## config.mk

```make
export PLATFORM = asap7
export DESIGN_NAME = alu_pipe_flat
export DESIGN_NICKNAME = d
export VERILOG_FILES = /design/src/rtl/alu_pkg.sv /design/src/rtl/alu_pipe_if.sv /design/src/rtl/alu_mul_iter.sv /design/src/rtl/alu_pipe.sv /design/src/flat_wrapper.sv
export SDC_FILE = /design/constraint.sdc
export NUM_CORES = 1
export LEC_CHECK = 0
export BUFFER_PORTS_ARGS = -buffer_cell BUFx2_ASAP7_75t_R
export CAP_MARGIN = 30
export CORE_ASPECT_RATIO = 1.25
export CORE_MARGIN = 1.2
export CORE_UTILIZATION = 63
export CORNER = BC
export CTS_CLUSTER_DIAMETER = 50
export DETAILED_ROUTE_END_ITERATION = 7
export GPL_TIMING_DRIVEN = 0
export HOLD_SLACK_MARGIN = 15.0
export PLACE_DENSITY = 0.92
export SLEW_MARGIN = 15
export SYNTH_ARGS = -nofsm -noshare
export SYNTH_HDL_FRONTEND = slang
export SYNTH_SLANG_ARGS = --single-unit
```

## constraint.sdc

```tcl
# times in ps, capacitances in fF
create_clock -name clk -period 522 [get_ports clk]
set_input_delay 78.3 -clock clk [delete_from_list [all_inputs] [get_ports clk]]
set_output_delay 78.3 -clock clk [all_outputs]
set_load 5 [all_outputs]
```

## src/rtl/alu_pkg.sv

```systemverilog
// alu_pkg: shared types and the status-flag rule for the pipelined ALU.
package alu_pkg;

  typedef enum logic [2:0] {
    OP_ADD = 3'b000,
    OP_SUB = 3'b001,
    OP_AND = 3'b010,
    OP_NOT = 3'b011,
    OP_MUL = 3'b100,
    OP_LSL = 3'b101,
    OP_ASR = 3'b110,
    OP_MOV = 3'b111
  } alu_op_t;

  typedef enum logic [1:0] {
    IDLE = 2'd0,
    MUL  = 2'd1,
    DONE = 2'd2
  } alu_state_t;

  typedef struct packed {
    logic z;
    logic n;
    logic v;
  } alu_flags_t;

  // Flags depend only on a handful of bits of result and operands, so the
  // caller passes those bits; this keeps the function independent of WIDTH.
  // a_msb2 is the bit just below the sign of A (needed for the LSL overflow).
  function automatic alu_flags_t alu_flags(
    input logic    res_zero,
    input logic    res_msb,
    input logic    a_msb,
    input logic    a_msb2,
    input logic    b_msb,
    input alu_op_t op,
    input logic    prod_ovf
  );
    alu_flags_t f;
    f.z = res_zero;
    f.n = res_msb;
    case (op)
      OP_ADD:  f.v = (a_msb == b_msb) && (res_msb != a_msb);
      OP_SUB:  f.v = (a_msb != b_msb) && (res_msb != a_msb);
      OP_MUL:  f.v = prod_ovf;
      OP_LSL:  f.v = a_msb ^ a_msb2;
      default: f.v = 1'b0;
    endcase
    return f;
  endfunction

endpackage

```

## src/rtl/alu_pipe_if.sv

```systemverilog
// alu_pipe_if: operand/result handshake bundle between producer, ALU and consumer.
interface alu_pipe_if #(
  parameter int WIDTH = 16
);
  logic             in_valid;
  logic             in_ready;
  logic [WIDTH-1:0] ain;
  logic [WIDTH-1:0] bin;
  logic [2:0]       aluop;
  logic             out_valid;
  logic             out_ready;
  logic [WIDTH-1:0] out;
  logic             Z;
  logic             N;
  logic             V;
  logic             busy;

  // Master: the stage issuing operations and consuming results.
  modport master (
    output in_valid, ain, bin, aluop, out_ready,
    input  in_ready, out_valid, out, Z, N, V, busy
  );

  // Slave: the ALU itself.
  modport slave (
    input  in_valid, ain, bin, aluop, out_ready,
    output in_ready, out_valid, out, Z, N, V, busy
  );
endinterface

```

## src/rtl/alu_mul_iter.sv

```systemverilog
// alu_mul_iter: radix-2 shift-add signed multiplier, one partial product per
// clock. Iteration 0 happens on the start edge, so done pulses in the cycle
// after the WIDTH-th partial product has been accumulated.
module alu_mul_iter #(
  parameter int WIDTH = 16
) (
  input  logic             clk,
  input  logic             reset_n,
  input  logic             start,
  input  logic [WIDTH-1:0] a,
  input  logic [WIDTH-1:0] b,
  output logic             done,
  output logic [WIDTH-1:0] prod_lo,
  output logic             ovf
);
  localparam int CW = ($clog2(WIDTH) > 4) ? $clog2(WIDTH) : 4;

  logic [2*WIDTH-1:0] acc_reg;
  logic [2*WIDTH-1:0] mcand_reg;
  logic [WIDTH-1:0]   mplier_reg;
  logic [CW-1:0]      cnt_reg;
  logic               running_reg;
  logic               done_reg;

  logic [2*WIDTH-1:0] a_ext;
  logic [2*WIDTH-1:0] term;
  logic               last;

  assign a_ext = {{WIDTH{a[WIDTH-1]}}, a};
  assign term  = mplier_reg[0] ? mcand_reg : '0;
  // B's sign bit carries weight -2^(WIDTH-1), so the final partial product is subtracted.
  assign last  = (cnt_reg == CW'(WIDTH - 1));

  // Load operands with the first partial product, then accumulate one bit per cycle.
  always_ff @(posedge clk or negedge reset_n) begin
    if (!reset_n) begin
      acc_reg     <= '0;
      mcand_reg   <= '0;
      mplier_reg  <= '0;
      cnt_reg     <= '0;
      running_reg <= 1'b0;
      done_reg    <= 1'b0;
    end else begin
      done_reg <= 1'b0;
      if (start) begin
        acc_reg     <= b[0] ? a_ext : '0;
        mcand_reg   <= a_ext << 1;
        mplier_reg  <= b >> 1;
        cnt_reg     <= CW'(1);
        running_reg <= 1'b1;
      end else if (running_reg) begin
        acc_reg    <= last ? (acc_reg - term) : (acc_reg + term);
        mcand_reg  <= mcand_reg << 1;
        mplier_reg <= mplier_reg >> 1;
        cnt_reg    <= cnt_reg + CW'(1);
        if (last) begin
          running_reg <= 1'b0;
          done_reg    <= 1'b1;
        end
      end
    end
  end

  assign done    = done_reg;
  assign prod_lo = acc_reg[WIDTH-1:0];
  assign ovf     = (acc_reg[2*WIDTH-1:WIDTH] != {WIDTH{acc_reg[WIDTH-1]}});

endmodule

```

## src/rtl/alu_pipe.sv

```systemverilog
// alu_pipe: handshaked ALU with registered result/flags and an optional
// iterative multiplier that stalls the input side while it runs.
module alu_pipe
  import alu_pkg::*;
#(
  parameter int WIDTH  = 16,
  parameter bit MUL_EN = 1'b1
) (
  input logic       clk,
  input logic       reset_n,
  alu_pipe_if.slave bus
);
  alu_state_t       state_reg;
  logic [WIDTH-1:0] out_reg;
  alu_flags_t       flags_reg;

  alu_op_t          op;
  logic             accept;
  logic             start_mul;
  logic [WIDTH-1:0] res_comb;
  alu_flags_t       flags_comb;
  alu_flags_t       flags_mul;

  logic             mul_done;
  logic [WIDTH-1:0] mul_lo;
  logic             mul_ovf;

  assign op        = alu_op_t'(bus.aluop);
  assign bus.in_ready = (state_reg == IDLE) || ((state_reg == DONE) && bus.out_ready);
  assign accept    = bus.in_valid && bus.in_ready;
  assign start_mul = accept && (op == OP_MUL) && MUL_EN;

  // Single-cycle result; MUL lands here only when no multiplier is built.
  always_comb begin
    res_comb = '0;
    case (op)
      OP_ADD:  res_comb = bus.ain + bus.bin;
      OP_SUB:  res_comb = bus.ain - bus.bin;
      OP_AND:  res_comb = bus.ain & bus.bin;
      OP_NOT:  res_comb = ~bus.bin;
      OP_MUL:  res_comb = '0;
      OP_LSL:  res_comb = bus.ain << 1;
      OP_ASR:  res_comb = $signed(bus.ain) >>> 1;
      OP_MOV:  res_comb = bus.bin;
      default: res_comb = '0;
    endcase
  end

  // prod_ovf tied high: on the single-cycle path MUL can only mean "not built".
  assign flags_comb = alu_flags(res_comb == '0, res_comb[WIDTH-1], bus.ain[WIDTH-1],
                                bus.ain[WIDTH-2], bus.bin[WIDTH-1], op, 1'b1);
  assign flags_mul  = alu_flags(mul_lo == '0, mul_lo[WIDTH-1], 1'b0, 1'b0, 1'b0,
                                OP_MUL, mul_ovf);

  generate
    if (MUL_EN) begin : gen_mul
      alu_mul_iter #(.WIDTH(WIDTH)) u_mul (
        .clk     (clk),
        .reset_n (reset_n),
        .start   (start_mul),
        .a       (bus.ain),
        .b       (bus.bin),
        .done    (mul_done),
        .prod_lo (mul_lo),
        .ovf     (mul_ovf)
      );
    end else begin : gen_no_mul
      assign mul_done = 1'b0;
      assign mul_lo   = '0;
      assign mul_ovf  = 1'b0;
    end
  endgenerate

  // Control FSM plus result/flag registers; results only change on entry to DONE.
  always_ff @(posedge clk or negedge reset_n) begin
    if (!reset_n) begin
      state_reg <= IDLE;
      out_reg   <= '0;
      flags_reg <= '0;
    end else begin
      case (state_reg)
        IDLE, DONE: begin
          if (accept) begin
            if (start_mul) begin
              state_reg <= MUL;
            end else begin
              state_reg <= DONE;
              out_reg   <= res_comb;
              flags_reg <= flags_comb;
            end
          end else if ((state_reg == DONE) && bus.out_ready) begin
            state_reg <= IDLE;
          end
        end
        MUL: begin
          if (mul_done) begin
            state_reg <= DONE;
            out_reg   <= mul_lo;
            flags_reg <= flags_mul;
          end
        end
        default: state_reg <= IDLE;
      endcase
    end
  end

  assign bus.out_valid = (state_reg == DONE);
  assign bus.busy      = (state_reg == MUL);
  assign bus.out       = out_reg;
  assign bus.Z         = flags_reg.z;
  assign bus.N         = flags_reg.n;
  assign bus.V         = flags_reg.v;

endmodule

```

## src/flat_wrapper.sv

```systemverilog
// flat-port wrapper written by rule: the top's interface ports become plain ports
module alu_pipe_flat import alu_pkg::*;
#(
  parameter int WIDTH  = 16,
  parameter bit MUL_EN = 1'b1
)
  (clk, reset_n, bus_in_valid, bus_ain, bus_bin, bus_aluop, bus_out_ready, bus_in_ready, bus_out_valid, bus_out, bus_Z, bus_N, bus_V, bus_busy);
  alu_pipe_if #(.WIDTH(WIDTH)) bus_i ();
  input logic clk;
  input logic reset_n;
  input wire logic [$bits(bus_i.in_valid)-1:0] bus_in_valid;
  input wire logic [$bits(bus_i.ain)-1:0] bus_ain;
  input wire logic [$bits(bus_i.bin)-1:0] bus_bin;
  input wire logic [$bits(bus_i.aluop)-1:0] bus_aluop;
  input wire logic [$bits(bus_i.out_ready)-1:0] bus_out_ready;
  output wire logic [$bits(bus_i.in_ready)-1:0] bus_in_ready;
  output wire logic [$bits(bus_i.out_valid)-1:0] bus_out_valid;
  output wire logic [$bits(bus_i.out)-1:0] bus_out;
  output wire logic [$bits(bus_i.Z)-1:0] bus_Z;
  output wire logic [$bits(bus_i.N)-1:0] bus_N;
  output wire logic [$bits(bus_i.V)-1:0] bus_V;
  output wire logic [$bits(bus_i.busy)-1:0] bus_busy;
  assign bus_i.in_valid = bus_in_valid;
  assign bus_i.ain = bus_ain;
  assign bus_i.bin = bus_bin;
  assign bus_i.aluop = bus_aluop;
  assign bus_i.out_ready = bus_out_ready;
  assign bus_in_ready = bus_i.in_ready;
  assign bus_out_valid = bus_i.out_valid;
  assign bus_out = bus_i.out;
  assign bus_Z = bus_i.Z;
  assign bus_N = bus_i.N;
  assign bus_V = bus_i.V;
  assign bus_busy = bus_i.busy;
  alu_pipe #(.WIDTH(WIDTH), .MUL_EN(MUL_EN)) u_core (.clk(clk), .reset_n(reset_n), .bus(bus_i));
endmodule
```

==> results of run 1 <==
[through the flow]
| stage | hold slack, ps | setup WS (ps) |
|---|---|---|
| after CTS | 21.4 | 78.8 |
| after global placement | 38.8 | 28.2 |
| after global routing | 19.6 | 67.3 |
| after floorplan | 37.3 | 49.6 |
| final | 21.6 | 76.2 |
| after detailed placement | 40.0 | 25.0 |
[cell type report]
| cell class | instances | area, sq um | area share [%] |
|---|---|---|---|
| sequential | 104 | 39.4 | 21.1 |
| timing repair buffer | 44 | 3.72 | 1.99 |
| clock inverter | 4 | 0.365 | 0.195 |
| multi-input combinational | 1063 | 120 | 64.2 |
| buffer | 123 | 9.49 | 5.09 |
| tap | 136 | 3.97 | 2.13 |
| clock buffer | 11 | 1.06 | 0.571 |
| inverter | 96 | 4.21 | 2.26 |
| tie | 104 | 4.55 | 2.44 |
[placed cells by master (no fill, tap or decap), types with 7 or more instances in the layout]
cell	synthesis	routed
AO21x1	159	159
BUFx2	105	148
DFFASRHQNx1	104	104
TIEHIx1	1	104
INVx1	95	95
XNOR2x2	87	87
NAND2x1	84	84
NOR2x1	71	71
OA211x2	68	68
AND3x1	61	61
AND2x2	51	51
OR2x2	50	50
OAI21x1	49	49
OA21x2	47	47
OR3x1	38	38
AND4x1	36	36
AOI21x1	26	26
OR4x1	24	24
XOR2x2	23	23
MAJx2	22	22
AO221x1	19	19
AOI22x1	15	15
AND5x1	14	14
AO32x1	13	13
BUFx3	12	13
AOI211x1	13	13
AO31x2	12	12
BUFx4	0	9
OA33x2	8	8
NOR3x1	7	7
OAI22x1	7	7
[power by group through the flow]
| stage | logic (uW) | registers [uW] | clock network (uW) |
|---|---|---|---|
| 6_report | 3360 | 629 | 158 |
| 3_3_place_gp | 3270 | 635 | 0 |
| 5_1_grt | 3450 | 636 | 165 |
| 4_1_cts | 3320 | 626 | 157 |
| 3_5_place_dp | 3310 | 636 | 0 |
| 2_1_floorplan | 3010 | 614 | 0 |
[cells by family (layout without fill, tap and decap cells)]
kind of cell	Yosys count	count (layout)	share of synthesized area, %
AOI/OAI and AO/OA	466	466	31.6
and+or+nand+nor	457	457	24.9
buffers and inverters	219	278	7.93
xor gates and xnor gates	115	115	10.7
DFF	104	104	22.8
adders and majority gates	25	25	2.02
other	1	104	0.0253
[worst register-to-register path, stage by stage, from the launching register on]
cell and delay [ps]:
DFFASRHQNx1 59, NOR2x1 27, AND2x2 30, BUFx2 30
OA21x2 23, OR3x1 16, FAx1 20, OA211x2 31
OR4x1 34, AO211x2 20, AO21x1 25, OR5x1 37
AND3x2 18, OA211x2 27, OAI21x1 10, AND3x2 21
[worst max path at each step]
stage | endpoint | depth (start not counted)
after floorplan | u_core.bus.Z | 18
after global placement | u_core.bus.Z | 18
after detailed placement | u_core.bus.Z | 18
after CTS | u_core.bus.Z | 18
after global routing | u_core.bus.Z | 18
final | u_core.bus.Z | 18
[layer usage]
layer	global-route usage, %	wire (um)	up-vias
M1	-	-	5188
M2	27.9	1200	7752
M3	33.3	2400	1210
M4	2.08	527	138
M5	4.35	171	0
M6	0	0	0
M7	0	0	-
==> qor.csv, run 1 <==
stage,metric,value,unit
status,outcome,completed,
synthesis,synth_area_leaders,"DFFASRHQNx1 (23%), XNOR2x2 (8.1%), AO21x1 (8.0%)",
sta,maxSlewHeadroom,65.3,%
worst_hold_path,hold_class,in -> async,
synthesis,synth_commonest_cells,"AO21x1 (159), BUFx2 (105), DFFASRHQNx1 (104), INVx1 (95), XNOR2x2 (87)",
clocking,holdBufCountCts,0,
global_route,first_global_vias,12800,
place,dpl_cell_area,185,sq um
synthesis,ys_seq_elements,104,
setup_path,crit_fanout,10,
place,hpwl,3400,um
sta,setup_tns,0,ps
finish,largest_reg_flops,32,
synthesis,netlist_instances,1387,
floorplanning,die_y,20.9,um
sta,max_freq,2240,MHz
clocking,clockBufferDepth,2,
clocking,cts_setup_buffers,0,
power,powerDensity,22200,mW/mm^2
route,avgViaCountPerCell,8.48,
sta,skew,4.18,ps
sta,fin_crit_sh,85.4,%
clocking,cts_tree,done,
power,p_switching,1900,uW
synthesis,ys_types,47,
place,gp_congestion,0.597,
setup_path,crit_type,in -> reg,
setup_path,r2r-start,u_core.gen_mul.u_mul.cnt_reg[0],
setup_path,arrival,485,ps
setup_path,slowest_delay,31,ps
sta,period_needed,446,ps
route,vias,14300,
synthesis,synth_ff_type,DFFASRHQNx1,
clocking,cts-buffers-inserted,9,
floorplanning,ios,61,
flow_run,maxCapViolations,0,
place,place_inst,1670,
sta,finalHoldViolCount,0,
synthesis,synthArstFlopShare,100,%
synthesis,yosysMostFrequentCell,AO21x1,
route,route.antenna.remaining_nets,0,
setup_path,crit_start,bus_aluop[0],
finish,fin_cells,1685,
power,total_power,4140,uW
clocking,htreeDepth,3,
synthesis,netlist.area_leader.share,22.8,%
finish,synthToLayoutAreaGrowth,7.88,%
setup_path,reg2regPathDepth,15,
finish,final_layout_size_suffix_gt1_share,37.6,%
power,p_int,2250,uW
global_route,grt_pass1_wl,6560,um
floorplanning,start_util,63.9,%
finish,utilization,68.9,%
finish,antenna_cells,0,
route,drt-total-wl,4290,um
clocking,clock_latency,53,ps
synthesis,syn_area,173,sq um
synthesis,synth_top_area_cell,DFFASRHQNx1,
setup_path,reg2reg_setup_slack,82,ps
setup_path,crit_required,561,ps
clocking,cts_resized,0,
setup_path,cpLargestDelayFamily,compound AO/OA/AOI/OAI gates,
sta,rsz0062_at_grt,no,
setup_path,critPathSlowestCell,XNOR2x2,
setup_path,worstSetupEndpointType,flip-flop,
global_route,overflow,0,
route,drtIter0Drc,426,
floorplanning,dieArea,360,sq um
finish,num-fill-cells,1362,
finish,final_cell_area,186,sq um
synthesis,synth_seq_area_share,22.8,%
floorplanning,die_w,17.2,um
power,sequentialPowerShare,15.2,%
sta,drv_slew,0,
route,wire_per_inst,2.55,um
synthesis,yosys_warnings,1,
sta,worst_slew_pin_slew,111,ps
route,drtPass1Iterations,4,
setup_path,start_kind,input pin,
route,drc,0,
power,leakagePower,0.110,uW
synthesis,syn_avg_cell_area,0.125,sq um
setup_path,crit_buf_inv,4,
setup_path,crit_chain,BUFx3 > INVx2 > BUFx2 > OA31x2 > XNOR2x2 > OA211x2 > AO21x1 > FAx1 > INVx1 > MAJx2 > AO21x1 > AO221x1 > XNOR2x2 > OA21x2 > AND4x1 > AND5x1 > AND5x1 > AO221x1,
floorplanning,core_area,271,sq um
clocking,clockRootBuffer,BUFx4,
floorplanning,row_count,68,
power,peakVddDrop,8070,uV
setup_path,timing.rr.end,u_core.gen_mul.u_mul.acc_reg[29],
global_route,grt_max_degree,47,
sta,setup_violations,0,
clocking,path_clk_slew,23,ps
power,comb_power_share,81.0,%
power,sw_frac_of_total,45.8,%
place,portBuffers,42,
finish,layout.nets,1587,
power,clkPwrFrac,3.8,%
clocking,clock-sinks,104,
global_route,track_usage,14.1,%
Power figures use the tool's default switching activity.
==> inputs of run 2 (changes only) <==
- MAX_ROUTING_LAYER: not set -> M5
==> run 2 against run 1 <==
Net effect:
- combinational power is essentially flat
- critical path depth did not move
- cell area is the same
- maximum frequency is 0.41% lower
- routed wire length hardly changed
- largest power group unchanged
- highest routed layer unchanged
==> qor.csv, run 2 (synthesis results as in run 1) <==
stage,metric,value,unit
status,outcome,completed,
sta,fin_crit_sh,85.8,%
route,route.antenna.remaining_nets,0,
flow_run,maxCapViolations,0,
clocking,clock-sinks,104,
setup_path,cpLargestDelayFamily,compound AO/OA/AOI/OAI gates,
setup_path,crit_fanout,10,
floorplanning,die_w,17.2,um
route,vias,14300,
setup_path,slowest_delay,31,ps
floorplanning,ios,61,
sta,setup_violations,0,
finish,layout.nets,1587,
clocking,cts_tree,done,
place,portBuffers,42,
route,drtPass1Iterations,4,
setup_path,arrival,486,ps
clocking,htreeDepth,3,
floorplanning,core_area,271,sq um
setup_path,start_kind,input pin,
power,sw_frac_of_total,45.8,%
setup_path,reg2reg_setup_slack,80,ps
global_route,first_global_vias,12800,
clocking,cts_setup_buffers,0,
route,drtIter0Drc,391,
place,place_inst,1670,
sta,period_needed,448,ps
sta,maxSlewHeadroom,64.4,%
route,wire_per_inst,2.55,um
finish,synthToLayoutAreaGrowth,7.88,%
sta,skew,4.24,ps
clocking,clockRootBuffer,BUFx4,
setup_path,critPathSlowestCell,XNOR2x2,
sta,max_freq,2230,MHz
finish,antenna_cells,0,
sta,drv_slew,0,
finish,final_cell_mix,"AO21x1 (159), BUFx2 (148), DFFASRHQNx1 (104), TIEHIx1 (104), INVx1 (95)",
finish,largest_reg_flops,32,
sta,setup_tns,0,ps
setup_path,crit_required,561,ps
finish,final_common_cell,AO21x1,
setup_path,crit_chain,BUFx3 > INVx2 > BUFx2 > OA31x2 > XNOR2x2 > OA211x2 > AO21x1 > FAx1 > INVx1 > MAJx2 > AO21x1 > AO221x1 > XNOR2x2 > OA21x2 > AND4x1 > AND5x1 > AND5x1 > AO221x1,
setup_path,worstSetupEndpointType,flip-flop,
power,powerDensity,22200,mW/mm^2
finish,utilization,68.9,%
power,clkPwrFrac,3.8,%
setup_path,timing.rr.end,u_core.gen_mul.u_mul.acc_reg[29],
floorplanning,row_count,68,
power,leakagePower,0.110,uW
clocking,cts_resized,0,
clocking,clockBufferDepth,2,
finish,fin_cells,1685,
floorplanning,start_util,63.9,%
floorplanning,dieArea,360,sq um
worst_hold_path,hold_class,in -> async,
place,hpwl,3400,um
clocking,holdBufCountCts,0,
route,avgViaCountPerCell,8.49,
power,total_power,4150,uW
global_route,grt_max_degree,47,
power,comb_power_share,81.0,%
clocking,path_clk_slew,23,ps
clocking,cts-buffers-inserted,9,
setup_path,crit_buf_inv,4,
global_route,overflow,0,
global_route,grt_pass1_wl,6550,um
setup_path,crit_type,in -> reg,
setup_path,r2r-start,u_core.gen_mul.u_mul.cnt_reg[0],
power,sequentialPowerShare,15.2,%
power,p_switching,1900,uW
finish,final_layout_size_suffix_gt1_share,37.6,%
power,peakVddDrop,8080,uV
floorplanning,die_y,20.9,um
route,drc,0,
global_route,track_usage,18.3,%
sta,worst_slew_pin_slew,114,ps
sta,rsz0062_at_grt,no,
place,gp_congestion,0.662,
clocking,clock_latency,53,ps
sta,finalHoldViolCount,0,
route,drt-total-wl,4290,um
setup_path,reg2regPathDepth,15,
power,p_int,2250,uW
-- run 2: cell counts in the layout (fill, tap and decap cells not counted) --
Identical to the previous run, type by type.
-- run 2: cell type report --
class	instances	area (sq um)
Buffer	123	9.49
Clock buffer	11	1.06
Clock inverter	4	0.365
Fill cell	1362	84.2
Inverter	96	4.21
Multi-Input combinational cell	1063	120
Sequential cell	104	39.4
Tap cell	136	3.97
Tie cell	104	4.55
Timing Repair Buffer	44	3.72
-- run 2: worst max path at each step --
stage | slack, ps | depth (start not counted) | to | startpoint
floorplan | 50 | 18 | u_core.bus.Z | bus_aluop[0]
global placement | 28 | 18 | u_core.bus.Z | bus_aluop[0]
detailed placement | 25 | 18 | u_core.bus.Z | bus_aluop[0]
CTS | 79 | 18 | u_core.bus.Z | bus_aluop[0]
global route | 68 | 18 | u_core.bus.Z | bus_aluop[0]
finish | 74 | 18 | u_core.bus.Z | bus_aluop[0]
-- run 2: per-layer routing --
metal	vias up	share of wire (%)	routed length (um)	GRT usage (%)
M7	-	0	0	-
M6	0	0	0	-
M5	0	4.0	170	4.16
M4	162	12	512	1.99
M3	1221	56	2400	33.4
M2	7728	28	1210	28.0
M1	5188	-	-	-
-- run 2: stage by stage --
step | hold slack, ps | setup WS (ps) | area (sq um)
global route | 19.6 | 67.7 | 186
detailed placement | 40.0 | 24.9 | 185
CTS | 21.4 | 78.7 | 186
floorplan | 37.3 | 49.6 | 177
finish | 21.8 | 74.4 | 186
global placement | 38.8 | 28.1 | 184
-- run 2: power groups by stage --
stage	sequential, uW	clock, uW	combinational (uW)
after detailed placement	636	0	3310
final	629	158	3360
after global placement	635	0	3270
after global routing	636	165	3450
after CTS	626	157	3320
after floorplan	614	0	3010
==> inputs of run 3 (changes only) <==
- BUFFER_PORTS_ARGS: -buffer_cell BUFx2_ASAP7_75t_R -> -buffer_cell BUFx3_ASAP7_75t_R
- CORE_UTILIZATION: 63 -> 65
- CTS_CLUSTER_DIAMETER: 50 -> not set
- PLACE_DENSITY: 0.92 -> 0.95
- clock period: 522 -> 570 ps (I/O delays scaled with it)
==> run 3 against run 2 <==
Net effect:
- total power fell by 7.5%
- sequential share of layout area fell by 0.12 points
- combinational power fell by 8.0%
- clock-buffer cell count rose by 3
- clock power rose by 7%
- sequential cell count did not move
- routed wire length rose by 1.4%
- hold slack improved by 14 ps
- global-route usage rose by 0.80 points
- cell area rose by 0.59%
- core utilization rose by 3.6 points
- register-to-register slack improved by 46 ps
- critical endpoint unchanged
- largest cell class unchanged
- highest routed layer unchanged
==> qor.csv, run 3 (synthesis results as in run 1) <==
stage,metric,value,unit
place,hpwl,3390,um
clocking,clock-sinks,104,
power,peakVddDrop,7960,uV
clocking,cts_tree,done,
route,avgViaCountPerCell,8.63,
setup_path,critPathSlowestCell,XNOR2x2,
floorplanning,dieArea,350,sq um
floorplanning,core_area,259,sq um
finish,final_layout_size_suffix_gt1_share,37.6,%
setup_path,start_kind,input pin,
global_route,grt_pass1_wl,6630,um
route,vias,14500,
finish,num-fill-cells,1216,
power,powerDensity,20400,mW/mm^2
route,drtPass1Iterations,6,
finish,regArea,39.4,sq um
clocking,holdBufCountCts,0,
clocking,cts_setup_buffers,0,
finish,final_common_cell,AO21x1,
setup_path,arrival,494,ps
floorplanning,die_y,20.6,um
global_route,m2_usage,29.5,%
clocking,path_clk_slew,22,ps
finish,final_cell_area,188,sq um
floorplanning,start_util,66.8,%
global_route,first_global_vias,13100,
route,drtIter0Drc,434,
floorplanning,row_count,66,
setup_path,crit_chain,BUFx3 > INVx2 > BUFx2 > OA31x2 > XNOR2x2 > OA211x2 > AO21x1 > FAx1 > INVx1 > MAJx2 > AO21x1 > AO221x1 > XNOR2x2 > OA21x2 > AND4x1 > AND5x1 > AND5x1 > AO221x1,
flow_run,maxCapViolations,0,
clocking,clock_latency,53,ps
place,portBuffers,42,
setup_path,slowest_delay,31,ps
route,drt-total-wl,4350,um
place,dpl_cell_area,186,sq um
status,outcome,completed,
global_route,overflow,0,
setup_path,worstSetupEndpointType,flip-flop,
clocking,cts-buffers-inserted,9,
finish,largest_reg_flops,32,
sta,period_needed,456,ps
floorplanning,die_w,17.0,um
sta,setup_tns,0,ps
sta,setup_violations,0,
route,drc,0,
setup_path,crit_required,608,ps
clocking,clockRootBuffer,BUFx4,
sta,hold_ws,36.0,ps
clocking,htreeDepth,3,
finish,synthToLayoutAreaGrowth,8.52,%
finish,layout.nets,1587,
finish,multi_input_area,120,sq um
global_route,gr-max-usage-layer,M3,
sta,max_freq,2190,MHz
place,gp_congestion,0.650,
route,wire_per_inst,2.59,um
finish,final_cell_mix,"AO21x1 (159), BUFx2 (108), DFFASRHQNx1 (104), TIEHIx1 (104), INVx1 (95)",
sta,maxSlewHeadroom,72.3,%
sta,skew,4.36,ps
sta,finalHoldViolCount,0,
place,place_inst,1666,
global_route,grtUsagem4,2.10,%
global_route,grt_max_degree,49,
route,route.antenna.remaining_nets,0,
power,leakagePower,0.111,uW
finish,antenna_cells,0,
clocking,clockBufferDepth,2,
sta,drv_slew,0,
sta,rsz0062_at_grt,no,
finish,fin_cells,1682,
global_route,use_m3,34.5,%
sta,worst_slew_pin_slew,88.8,ps
floorplanning,ios,61,
setup_path,crit_type,in -> reg,
clocking,cts_resized,0,
global_route,track_usage,19.1,%
worst_hold_path,hold_class,in -> async,
sta,fin_crit_sh,80.0,%
setup_path,crit_fanout,10,
==> run 3: stage by stage <==
stage	total power (uW)	util, %	setup slack, ps
global route	3940	72.5	107
global placement	3580	71.4	69.5
CTS	3800	72.5	119
floorplan	3320	-	90.4
detailed placement	3630	71.7	66.3
finish	3830	72.5	114
==> run 3: path summary, 6_finish.rpt <==
path / start / end / slack (ps) / cells past startpoint
worst max-delay path: bus_aluop[0] / u_core.bus.Z / 114 / 18
min in group clk: u_core.bus.out[12] / u_core.bus.out[12] / 41 / 1
worst min register to register: u_core.bus.out[12] / u_core.bus.out[12] / 41 / 1
max in group asynchronous: reset_n / u_core.gen_mul.u_mul.acc_reg[3] / 466 / 2
worst max register to register: u_core.gen_mul.u_mul.cnt_reg[0] / u_core.gen_mul.u_mul.acc_reg[29] / 125 / 15
worst min-delay path: reset_n / u_core.gen_mul.u_mul.acc_reg[11] / 36 / 1
==> run 3: metal layers <==
| layer | vias up | routed length (um) |
|---|---|---|
| M7 | - | 0 |
| M6 | 0 | 0 |
| M5 | 0 | 170 |
| M4 | 153 | 532 |
| M3 | 1314 | 2430 |
| M2 | 7864 | 1220 |
| M1 | 5190 | - |
==> run 3: worst max-delay path: cells and delay by family <==
| kind | cells | cell delay (ps) |
|---|---|---|
| simple gates | 3 | 81 |
| fa+ha+maj | 2 | 46 |
| compound gates | 7 | 157 |
| buf+inv | 4 | 66 |
| xor+xnor | 2 | 55 |
==> run 3: power breakdown <==
group	internal (uW)	leakage, uW	total [uW]	switching [uW]
sequential	457	0.0122	578	120
clock	71.8	0.00147	169	96.7
combinational	1560	0.0975	3090	1530
==> run 3: final cells by class <==
cell class,count,area share [%]
tap,132,2.05
inverter,96,2.25
clock buffer,14,0.855
buffer,123,5.06
multi-input combinational,1063,63.8
tie,104,2.42
timing repair buffer,44,2.30
clock inverter,2,0.241
sequential,104,21.0
